`config.mk`:
```
export PLATFORM = asap7
export DESIGN_NAME = reduce_gates_seq
export DESIGN_NICKNAME = d
export VERILOG_FILES = /design/src/rtl/reduce_gates_seq.sv
export SDC_FILE = /design/constraint.sdc
export NUM_CORES = 1
export LEC_CHECK = 0
export BUFFER_PORTS_ARGS = -buffer_cell BUFx2_ASAP7_75t_R
export CORE_UTILIZATION = 50
export CORNER = WC
export CTS_CLUSTER_DIAMETER = 8
export DETAILED_ROUTE_END_ITERATION = 16
export HOLD_SLACK_MARGIN = 12.0
export PLACE_DENSITY = 0.86
export SLEW_MARGIN = 15
export SYNTH_ARGS = -nofsm -noshare
export SYNTH_HDL_FRONTEND = slang
export SYNTH_SLANG_ARGS = --single-unit
```
`constraint.sdc`:
```
# times in ps, capacitances in fF
create_clock -name clk -period 1155 [get_ports clk]
set_clock_uncertainty 10 [all_clocks]
set_input_delay 173.25 -clock clk [delete_from_list [all_inputs] [get_ports clk]]
set_output_delay 173.25 -clock clk [all_outputs]
set_load 1 [all_outputs]
```
`src/rtl/reduce_gates_seq.sv`:
```
// reduce_gates_seq: multi-cycle AND/NAND/OR/NOR/XOR/popcount reduction over a val/rdy handshake
module reduce_gates_seq #(
    parameter  int NBITS  = 100,
    parameter  int CHUNK  = 16,
    localparam int NCHUNK = (NBITS + CHUNK - 1) / CHUNK,
    localparam int CW     = $clog2(NBITS + 1)
) (
    input  logic             clk,
    input  logic             reset,
    input  logic             in_val,
    output logic             in_rdy,
    input  logic [NBITS-1:0] in_,
    output logic             out_val,
    input  logic             out_rdy,
    output logic             out_and,
    output logic             out_nand,
    output logic             out_or,
    output logic             out_nor,
    output logic             out_xor,
    output logic [CW-1:0]    out_popcount
);
    localparam int PW = NCHUNK * CHUNK;
    localparam int IW = NCHUNK > 1 ? $clog2(NCHUNK) : 1;
    // Marks real operand bits; bits above NBITS in the last chunk are padding.
    localparam logic [PW-1:0] MASK = {PW{1'b1}} >> (PW - NBITS);

    typedef enum logic [1:0] {IDLE, BUSY, DONE} state_t;

    state_t           state_q, state_d;
    logic [IW-1:0]    idx_q, idx_d;
    logic [NBITS-1:0] data_q, data_d;
    logic             and_q, and_d, or_q, or_d, xor_q, xor_d;
    logic [CW-1:0]    cnt_q, cnt_d;
    logic             res_and_q, res_and_d, res_or_q, res_or_d, res_xor_q, res_xor_d;
    logic [CW-1:0]    res_cnt_q, res_cnt_d;
    logic [PW-1:0]    pad;
    logic [CHUNK-1:0] bits, valid;
    logic [CW-1:0]    chunk_cnt, n_cnt;
    logic             n_and, n_or, n_xor;

    // Slice out the current chunk and fold it into the running accumulators.
    always_comb begin
        pad       = PW'(data_q);
        bits      = CHUNK'(pad >> (int'(idx_q) * CHUNK));
        valid     = CHUNK'(MASK >> (int'(idx_q) * CHUNK));
        chunk_cnt = '0;
        for (int i = 0; i < CHUNK; i++) chunk_cnt = chunk_cnt + CW'(bits[i]);
        n_and     = and_q & (&(bits | ~valid));
        n_or      = or_q | (|bits);
        n_xor     = xor_q ^ (^bits);
        n_cnt     = cnt_q + chunk_cnt;
    end

    // Next-state logic: accept in IDLE, scan in BUSY, hold the result in DONE.
    always_comb begin
        state_d   = state_q;
        idx_d     = idx_q;
        data_d    = data_q;
        and_d     = and_q;
        or_d      = or_q;
        xor_d     = xor_q;
        cnt_d     = cnt_q;
        res_and_d = res_and_q;
        res_or_d  = res_or_q;
        res_xor_d = res_xor_q;
        res_cnt_d = res_cnt_q;
        unique case (state_q)
            IDLE: if (in_val) begin
                state_d = BUSY;
                data_d  = in_;
                idx_d   = '0;
                and_d   = 1'b1;
                or_d    = 1'b0;
                xor_d   = 1'b0;
                cnt_d   = '0;
            end
            BUSY: begin
                and_d = n_and;
                or_d  = n_or;
                xor_d = n_xor;
                cnt_d = n_cnt;
                idx_d = idx_q + IW'(1);
                if (idx_q == IW'(NCHUNK - 1)) begin
                    state_d   = DONE;
                    idx_d     = '0;
                    res_and_d = n_and;
                    res_or_d  = n_or;
                    res_xor_d = n_xor;
                    res_cnt_d = n_cnt;
                end
            end
            DONE: state_d = out_rdy ? IDLE : DONE;
            default: state_d = IDLE;
        endcase
    end

    // State and datapath registers with asynchronous active-low reset.
    always_ff @(posedge clk or negedge reset) begin
        if (!reset) begin
            state_q   <= IDLE;
            idx_q     <= '0;
            data_q    <= '0;
            and_q     <= 1'b1;
            or_q      <= 1'b0;
            xor_q     <= 1'b0;
            cnt_q     <= '0;
            res_and_q <= 1'b0;
            res_or_q  <= 1'b0;
            res_xor_q <= 1'b0;
            res_cnt_q <= '0;
        end else begin
            state_q   <= state_d;
            idx_q     <= idx_d;
            data_q    <= data_d;
            and_q     <= and_d;
            or_q      <= or_d;
            xor_q     <= xor_d;
            cnt_q     <= cnt_d;
            res_and_q <= res_and_d;
            res_or_q  <= res_or_d;
            res_xor_q <= res_xor_d;
            res_cnt_q <= res_cnt_d;
        end
    end

    assign in_rdy       = state_q == IDLE;
    assign out_val      = state_q == DONE;
    assign out_and      = res_and_q;
    assign out_nand     = ~res_and_q;
    assign out_or       = res_or_q;
    assign out_nor      = ~res_or_q;
    assign out_xor      = res_xor_q;
    assign out_popcount = res_cnt_q;
endmodule

```
==> implementation parameters, run 1 <==
Parameter                              Value

Route
  Detailed-route via count    between 7k and 8k
  Post-detailed-route count of antenna-violating nets    0
  DRC violations left    0
  Initial DRC count    210
  Vias per cell    a little under 7
  Wire length reported by the detailed router    2.17 mm
  First-pass iteration count of the detailed router    3
  WL per Instance    a little under 2 um

Run
  Count of max-cap constraint violations    0

Final layout
  Diodes inserted    0
  Non-filler instance count after layout    1,111
  Post-route standard cell area excluding fillers    127 um2
  Relative area change from synthesis to final layout    21.7%
  Share of post-route cells with drive strength above 1    about a third
  Final Core Density    between 60% and 70%
  Layout net count    1,108

STA
  Hold Fails Final Rpt    0
  Setup-violating endpoint count in the final report    6
  Final worst setup slack    -72.9 ps
  Total count of max-transition violations in the final report    0
  Normalized max-slew margin    22.3%
  Final critical-path share of the clock period    106%
  Least-Margin Pin Slew    249 ps
  Period minus WS final    approximately 1200 ps
  Top achievable clock speed    814 MHz
  Setup repair after global routing missed its margin    true

Clock tree
  Clock Latency Late Sink    125 ps
  H-Tree Depth    4
  Number of buffers added by the clock tree synthesis step    17
  Number of clock sinks seen by CTS    125
  Clk pin slew, worst setup/hold paths    between 20 and 25 ps
  CTS tree    built
  Hold-fix buffers at CTS    0
  Maximum number of buffers from clock root to sink    2
  Clock root buffer    BUFx4_ASAP7_75t_R

Synthesis
  Fraction of the yosys area taken by sequential cells    45.5%
  Post-synth ARST share    100%
  Portion of synthesized cell area occupied by the leading cell type    a little under half
  Number of synthesized register bits    125
  Biggest area contributors in the synthesized netlist    DFFASRHQNx1_ASAP7_75t_R 45%, AO21x1_ASAP7_75t_R 11%, NOR2x1_ASAP7_75t_R 9.6%, NAND2x1_ASAP7_75t_R 3.1%, OA211x2_ASAP7_75t_R 3.0%
  Dominant cell type by area after synthesis    DFFASRHQNx1_ASAP7_75t_R
  Mapped Cells    between 700 and 800
  Synth Flop Type    DFFASRHQNx1_ASAP7_75t_R
  Most used standard cell by instance count after synthesis    AO21x1_ASAP7_75t_R
  Post-synthesis cell type count    40
  Number of warnings issued by yosys    1
  Synth Cell Area    between 100 and 150 um2
  Leading post-synthesis cells by instance count    137 x AO21x1_ASAP7_75t_R, 125 x DFFASRHQNx1_ASAP7_75t_R, 114 x NOR2x1_ASAP7_75t_R
  Synthesized area per cell    0.144 um2

Worst setup path
  Data arrival at the endpoint of the critical path    1310 ps
  Register-to-Register Path Depth    22
  Crit Path Class    flip-flop to flip-flop
  CP Capture Type    flip-flop
  Critical Path Start Type    flip-flop
  Crit Path Max Fanout    5
  Data required time at the worst endpoint    1237 ps

Floorplanning
  Initial standard-cell utilization of the core    50.7%
  Chip Height    16.4 um
  Total core area    206 um2
  IO Pins    about 120
  Site Rows    53
  DIE WIDTH    16.4 um
  Die area    between 200 and 300 um2

Placement
  Sum of net half-perimeters after detailed placement    1.63 mm
  Placed instance count    1,069
  I/O Buffers    117
  Weighted congestion reported at the end of routability-driven placement    0.568
  Instance area at placement    121 um2

GRT
  All-layer global routing usage    10.1%
  Global-route wire length before repair    3.47 mm
  Pin count of the biggest net entering global routing    88
  GR Overflow Total    0
  Via count of the first global-routing pass    7,147

Worst hold path
  Path category of the worst min-delay check    primary input to asynchronous set/reset pin

Run status
  Outcome    finished with violations
  Violated checks    negative setup slack
## metrics by stage
| step | setup WS, ps | setup TNS (ps) | hold WS (ps) |
|---|---|---|---|
| after floorplan | -85.3 | -286 | 67.8 |
| after global placement | -76.1 | -293 | 75.5 |
| after detailed placement | -93.0 | -393 | 74.7 |
| after CTS | -71.3 | -268 | 64.8 |
| after global routing | -112 | -508 | 60.2 |
| final | -72.9 | -278 | 62.8 |
## cell families after synthesis
kind of cell | Yosys count | synth area share [%]
AO/OA/AOI/OAI | 230 | 22.2
adder cells (fa/ha/maj) | 17 | 2.98
flip-flops | 125 | 45.5
buffers and inverters | 109 | 7.04
XOR/XNOR | 22 | 3.50
other | 1 | 0.0420
AND/OR/NAND/NOR | 220 | 18.8
## path summary, 6_finish.rpt
path / startpoint / endpoint / slack (ps)
max in group asynchronous: reset / and_q$_DFFE_PN1P_ / 836
worst max register to register: idx_q[0]$_DFFE_PN0P_ / out_popcount[6]$_DFFE_PN0P_ / -73
worst min register to register: out_popcount[5]$_DFFE_PN0P_ / out_popcount[5]$_DFFE_PN0P_ / 75
worst max-delay path: idx_q[0]$_DFFE_PN0P_ / out_popcount[6]$_DFFE_PN0P_ / -73
min in group clk: in_[15] / data_q[15]$_DFFE_PN0P_ / 68
worst min-delay path: reset / out_or$_DFFE_PN0P_ / 63
## worst max-delay path, stage by stage (launching register included)
cell and delay, ps:
DFFASRHQNx1_ASAP7_75t_R 120, BUFx6f_ASAP7_75t_R 46, AND2x4_ASAP7_75t_R 28, AO21x1_ASAP7_75t_R 31
OA211x2_ASAP7_75t_R 47, AO21x2_ASAP7_75t_R 48, FAx1_ASAP7_75t_R 105, FAx1_ASAP7_75t_R 121
FAx1_ASAP7_75t_R 98, INVx1_ASAP7_75t_R 32, FAx1_ASAP7_75t_R 63, INVx1_ASAP7_75t_R 28
FAx1_ASAP7_75t_R 44, INVx1_ASAP7_75t_R 26, MAJx2_ASAP7_75t_R 46, MAJx2_ASAP7_75t_R 47
OA21x2_ASAP7_75t_R 38, OA21x2_ASAP7_75t_R 36, OA22x2_ASAP7_75t_R 42, OR2x2_ASAP7_75t_R 36
XNOR2x2_ASAP7_75t_R 45, NAND2x1_ASAP7_75t_R 18, OA21x2_ASAP7_75t_R 39
## per-layer routing
metal  track usage, %  wire length, um
M6                  0                0
M3               20.6             1110
M7                  0                0
M5               2.97               76
M2               23.1              759
M4               3.10              220
## sequential cells by signal (all words and copies together), names as in the netlist
register	count
and_q	1
cnt_q	7
data_q	100
idx_q	3
or_q	1
out_and	1
out_or	1
out_popcount	7
out_xor	1
state_q	2
xor_q	1
## area by class of cell
class                           count  area, um2
Sequential cell                   125       47.4
Clock inverter                     10      0.962
Tie cell                          125       5.47
Multi-Input combinational cell    489       49.5
Timing Repair Buffer              176       13.6
Tap cell                          106       3.09
Fill cell                        1052       78.7
Inverter                           58       2.64
Clock buffer                       22       4.20
## repair_timing
| action | CTS | global route |
|---|---|---|
| resized for setup | 6 | 5 |
| endpoints found under the setup margin | 6 | 6 |
| setup buffers | 7 | 2 |
| pin swaps | 5 | 5 |
| gates cloned | 1 | 0 |
| endpoints found under the hold margin | 0 | 0 |
## placed cells by master, fill, tap and decap left out, types with 12 or more instances in the layout
cell type,count
OAI21x1_ASAP7_75t_R,13
TIEHIx1_ASAP7_75t_R,125
BUFx2_ASAP7_75t_R,156
AO21x1_ASAP7_75t_R,136
OR2x2_ASAP7_75t_R,15
AND2x2_ASAP7_75t_R,26
BUFx10_ASAP7_75t_R,18
DFFASRHQNx1_ASAP7_75t_R,125
INVx1_ASAP7_75t_R,54
NOR2x1_ASAP7_75t_R,114
OA211x2_ASAP7_75t_R,27
OA21x2_ASAP7_75t_R,19
NAND2x1_ASAP7_75t_R,37
FAx1_ASAP7_75t_R,12
Power of run 1 is not shown: default switching activity piles up to over one toggle a cycle in this logic, so the estimate is an artifact.
==> inputs of run 2 (changes only) <==
--- a/config.mk
+++ b/config.mk
@@ -6,6 +6,7 @@
 export NUM_CORES = 1
 export LEC_CHECK = 0
 export BUFFER_PORTS_ARGS = -buffer_cell BUFx2_ASAP7_75t_R
+export CORE_ASPECT_RATIO = 0.9
 export CORE_UTILIZATION = 50
 export CORNER = WC
 export CTS_CLUSTER_DIAMETER = 8
==> implementation parameters, run 2 (same netlist as run 1, synthesis figures left out) <==
Parameter                              Value

Final layout
  Final Core Density    62.5%
  Layout net count    1,116
  Most common cell after layout, fill and taps aside    BUFx2_ASAP7_75t_R
  Most frequent cells in the layout    164 x BUFx2_ASAP7_75t_R, 137 x AO21x1_ASAP7_75t_R, 125 x DFFASRHQNx1_ASAP7_75t_R, 125 x TIEHIx1_ASAP7_75t_R, 114 x NOR2x1_ASAP7_75t_R
  Flip-flop count of the largest register after layout    100
  Diodes inserted    0
  Share of post-route cells with drive strength above 1    33.2%
  Relative area change from synthesis to final layout    22.8%
  Post-route standard cell area excluding fillers    128 um2
  Most flop-heavy register    data_q

GRT
  Global-route wire length before repair    3.48 mm
  Via count of the first global-routing pass    roughly 7k
  GR Overflow Total    0
  All-layer global routing usage    9.97%
  Pin count of the biggest net entering global routing    96

STA
  Normalized max-slew margin    23.9%
  Period minus WS final    1225 ps
  Final critical-path share of the clock period    106%
  Least-Margin Pin Slew    244 ps
  Setup repair after global routing missed its margin    true
  Setup-violating endpoint count in the final report    6
  Top achievable clock speed    817 MHz
  Final worst setup slack    -69.7 ps
  Hold Fails Final Rpt    0
  Total count of max-transition violations in the final report    0

Route
  M4 routed wirelength    ~240 um
  Detailed-routing wirelength on M2    750 um
  DRC violations left    0
  Initial DRC count    264
  WL per Instance    1.93 um
  Vias per cell    6.76
  Detailed-route via count    7,524
  First-pass iteration count of the detailed router    4
  M3 Routed Length    1.06 mm
  Wire length reported by the detailed router    between 2 and 2.5 mm
  Post-detailed-route count of antenna-violating nets    0

Floorplanning
  Die area    between 200 and 300 um2
  Initial standard-cell utilization of the core    50.9%
  Site Rows    50
  IO Pins    roughly 120
  Total core area    205 um2
  Chip Height    15.7 um
  DIE WIDTH    approximately 17 um

Placement
  I/O Buffers    about 120
  Instance area at placement    ~120 um2
  Weighted congestion reported at the end of routability-driven placement    roughly 0.6
  Sum of net half-perimeters after detailed placement    1.64 mm

Worst setup path
  CP Capture Type    flip-flop
  Critical path, cell by cell    BUFx10 > OR2x2 > OAI21x1 > AO21x1 > AND2x2 > NOR2x1 > FAx1 > FAx1 > FAx1 > INVx1 > FAx1 > INVx1 > FAx1 > INVx1 > MAJx2 > MAJx2 > OA21x2 > OA21x2 > OA22x2 > OR2x2 > XNOR2x2 > NAND2x1 > OA21x2
  Critical Path Start Type    flip-flop
  Critical-path top delay cell    FAx1_ASAP7_75t_R
  Largest stage delay, worst path    109 ps
  Crit Path Max Fanout    30
  Data required time at the worst endpoint    1238 ps
  Crit Path Class    flip-flop to flip-flop
  Critical Path Most Common Cell    FAx1_ASAP7_75t_R
  Data arrival at the endpoint of the critical path    1308 ps

Clock tree
  Number of buffers added by the clock tree synthesis step    17
  CTS tree    built
  Clock root buffer    BUFx4_ASAP7_75t_R
  Clock Latency Late Sink    126 ps
  Maximum number of buffers from clock root to sink    2
  H-Tree Depth    4
  Clk pin slew, worst setup/hold paths    23 ps
  Hold-fix buffers at CTS    0
  Number of clock sinks seen by CTS    125

Worst hold path
  Path category of the worst min-delay check    primary input to asynchronous set/reset pin

Run status
  Violated checks    negative setup slack
  Outcome    finished with violations

Run
  Count of max-cap constraint violations    0
[run 2: what timing repair did]
item | in CTS | in global routing
resized for setup | 13 | 3
endpoints found under the setup margin | 6 | 6
setup buffers | 9 | 1
gates cloned | 1 | 0
pin swaps | 7 | 4
[run 2: critical path: cells and delay by family (launching register included)]
kind / cells / cell delay (ps)
adder cells (fa/ha/maj): 7 / 514
buffers and inverters: 4 / 145
AO/OA/AOI/OAI: 6 / 205
AND/OR/NAND/NOR: 5 / 158
flip-flops: 1 / 106
XOR/XNOR: 1 / 45
[run 2: layer usage]
layer  up-vias  part of all wire, %  global-route usage, %
M6           0                    0                      0
M4          92                   11                   2.97
M7           -                    0                      0
M3         565                   49                   19.4
M1        2795                    -                      -
M5           0                  4.6                   3.44
M2        4072                   35                   23.2
[run 2: stage by stage]
stage	hold slack, ps	setup TNS (ps)	setup WS [ps]	instances
after CTS	63.1	-284	-75.1	1110
after detailed placement	72.5	-460	-104	1068
after global routing	24.0	-479	-107	1113
final	31.9	-248	-69.7	1113
after global placement	74.3	-278	-74.8	1068
after floorplan	67.8	-286	-85.3	848
[run 2: area by class of cell]
| class | count | area, um2 |
|---|---|---|
| Clock buffer | 24 | 4.55 |
| Clock inverter | 8 | 0.642 |
| Fill cell | 1003 | 76.8 |
| Inverter | 58 | 2.62 |
| Multi-Input combinational cell | 489 | 49.6 |
| Sequential cell | 125 | 47.4 |
| Tap cell | 100 | 2.92 |
| Tie cell | 125 | 5.47 |
| Timing Repair Buffer | 184 | 14.8 |
[run 2: final timing paths]
kind,startpoint,to,slack [ps],depth (start not counted)
setup / recovery,idx_q[1]$_DFFE_PN0P_,out_popcount[6]$_DFFE_PN0P_,-70,23
hold / removal,reset,out_popcount[1]$_DFFE_PN0P_,32,1
setup reg to reg,idx_q[1]$_DFFE_PN0P_,out_popcount[6]$_DFFE_PN0P_,-70,23
hold reg to reg,out_popcount[5]$_DFFE_PN0P_,out_popcount[5]$_DFFE_PN0P_,76,1
max in group asynchronous,reset,data_q[17]$_DFFE_PN0P_,832,4
min in group clk,in_[7],data_q[7]$_DFFE_PN0P_,66,2
Power of run 2 is left out for the same reason.
==> inputs of run 3 (changes only) <==
--- a/config.mk
+++ b/config.mk
@@ -11,8 +11,10 @@
 export CORNER = WC
 export CTS_CLUSTER_DIAMETER = 8
 export DETAILED_ROUTE_END_ITERATION = 16
+export GPL_TIMING_DRIVEN = 0
 export HOLD_SLACK_MARGIN = 12.0
 export PLACE_DENSITY = 0.86
+export REMOVE_ABC_BUFFERS = 1
 export SLEW_MARGIN = 15
 export SYNTH_ARGS = -nofsm -noshare
 export SYNTH_HDL_FRONTEND = slang
==> implementation parameters, run 3 (same netlist as run 1, synthesis figures left out) <==
Parameter                              Value

Clock tree
  CTS tree    built
  H-Tree Depth    4
  Clock root buffer    BUFx4_ASAP7_75t_R
  Number of buffers added by the clock tree synthesis step    17
  Clk pin slew, worst setup/hold paths    22 ps
  Maximum number of buffers from clock root to sink    2
  Clock Latency Late Sink    about 120 ps
  Hold-fix buffers at CTS    0
  Number of clock sinks seen by CTS    between 100 and 150

Worst setup path
  RR Startpoint    idx_q[1]$_DFFE_PN0P_
  Data required time at the worst endpoint    1235 ps
  Critical Path Most Common Cell    FAx1_ASAP7_75t_R
  Data arrival at the endpoint of the critical path    between 1000 and 1500 ps
  Setup slack of the worst register-to-register path    -105 ps
  CP Capture Type    flip-flop
  Critical Path Start Type    flip-flop
  Critical path, cell by cell    BUFx6f > BUFx12f > BUFx12f > AND2x4 > OA211x2 > AOI21x1 > FAx1 > FAx1 > FAx1 > INVx1 > FAx1 > INVx1 > FAx1 > INVx1 > MAJx2 > MAJx2 > OA21x2 > OA21x2 > OA22x2 > OR2x2 > XNOR2x2 > NAND2x1 > OA21x2
  Crit Path Max Fanout    11
  Worst setup path startpoint    idx_q[1]$_DFFE_PN0P_
  Crit Path Class    flip-flop to flip-flop
  Largest stage delay, worst path    119 ps
  Critical-path top delay cell    FAx1_ASAP7_75t_R

GRT
  All-layer global routing usage    9.97%
  GR Overflow Total    0
  Via count of the first global-routing pass    7,123
  Pin count of the biggest net entering global routing    49
  Global-route wire length before repair    3.49 mm

Worst hold path
  Path category of the worst min-delay check    primary input to asynchronous set/reset pin

Run status
  Outcome    finished with violations
  Violated checks    negative setup slack

Floorplanning
  Initial standard-cell utilization of the core    50.9%
  Chip Height    15.7 um
  DIE WIDTH    17.2 um
  Die area    270 um2
  Total core area    205 um2
  IO Pins    118
  Site Rows    50

STA
  Hold Fails Final Rpt    0
  Top achievable clock speed    between 700 and 800 MHz
  Normalized max-slew margin    32.7%
  Final critical-path share of the clock period    109%
  Period minus WS final    approximately 1300 ps
  Setup-violating endpoint count in the final report    6
  Least-Margin Pin Slew    ~220 ps
  Post-Route Setup TNS    -563 ps
  Final worst setup slack    -105 ps
  Hold_ws    60.1 ps
  Total count of max-transition violations in the final report    0
  Setup repair after global routing missed its margin    true

Final layout
  Most frequent cells in the layout    145 x BUFx2_ASAP7_75t_R, 133 x AO21x1_ASAP7_75t_R, 125 x DFFASRHQNx1_ASAP7_75t_R, 125 x TIEHIx1_ASAP7_75t_R, 113 x NOR2x1_ASAP7_75t_R
  Share of post-route cells with drive strength above 1    approximately a third
  Most flop-heavy register    data_q
  Layout net count    about 1.1k
  Flip-flop count of the largest register after layout    100
  Non-filler instance count after layout    1,133
  Relative area change from synthesis to final layout    27.8%
  Diodes inserted    0
  Most common cell after layout, fill and taps aside    BUFx2_ASAP7_75t_R

Route
  Initial DRC count    about 180
  DRC violations left    0
  Post-detailed-route count of antenna-violating nets    0
  First-pass iteration count of the detailed router    4
  Detailed-route via count    7,561
  Wire length reported by the detailed router    2.12 mm
  Vias per cell    6.67
  WL per Instance    between 1.5 and 2 um

Placement
  Sum of net half-perimeters after detailed placement    about 1.6 mm
  Post-place setup slack    -289 ps
  Placed instance count    1,062
  I/O Buffers    117
  Weighted congestion reported at the end of routability-driven placement    0.554

Run
  Count of max-cap constraint violations    0
run 3: cell types whose count changed in the layout (fill, tap and decap cells not counted), sizes merged:
cell / delta
BUF: +20
run 3: per-layer routing:
layer	up-vias	global-route usage, %	routed length (um)	share of wire (%)
M1	2836	-	-	-
M2	4104	23.6	763	36
M3	543	19.3	1020	48
M4	78	3.21	264	12
M5	0	2.85	77	3.6
M6	0	0	0	0
M7	-	0	0	0
run 3: worst max-delay path, delay by kind of cell, from the launching register on:
family | cells | cell delay [ps]
AOI/OAI and AO/OA | 6 | 261
and+or+nand+nor | 3 | 92
xor gates and xnor gates | 1 | 46
buffers and inverters | 6 | 186
DFF | 1 | 102
adders and majority gates | 7 | 520
run 3: worst paths after layout:
| kind | end | depth (start not counted) |
|---|---|---|
| worst max-delay path | out_popcount[6]$_DFFE_PN0P_ | 23 |
| worst min-delay path | data_q[50]$_DFFE_PN0P_ | 2 |
| worst max register to register | out_popcount[6]$_DFFE_PN0P_ | 23 |
| worst min register to register | out_popcount[5]$_DFFE_PN0P_ | 1 |
| max in group asynchronous | data_q[38]$_DFFE_PN0P_ | 3 |
| min in group clk | data_q[20]$_DFFE_PN0P_ | 2 |
run 3: timing repair:
item                                    CTS  global route
setup buffers                            28            12
pin swaps                                15             8
resized for setup                        37             6
endpoints found under the setup margin   14             7
gates cloned                              2             0
run 3: final cells by class:
cell class,count,area [um2]
clock buffer,24,4.55
clock inverter,7,0.627
fill,997,71.7
inverter,58,2.83
multi-input combinational,489,49.8
sequential,125,47.4
tap,100,2.92
tie,125,5.47
timing repair buffer,204,19.6
timing repair inverter,1,0.0875
run 3: per-stage QoR:
step,cell area [um2],util [%]
finish,133,65.0
detailed placement,123,60.2
floorplan,105,-
global route,133,65.0
global placement,116,56.8
CTS,132,64.5
Power of run 3 is left out for the same reason.
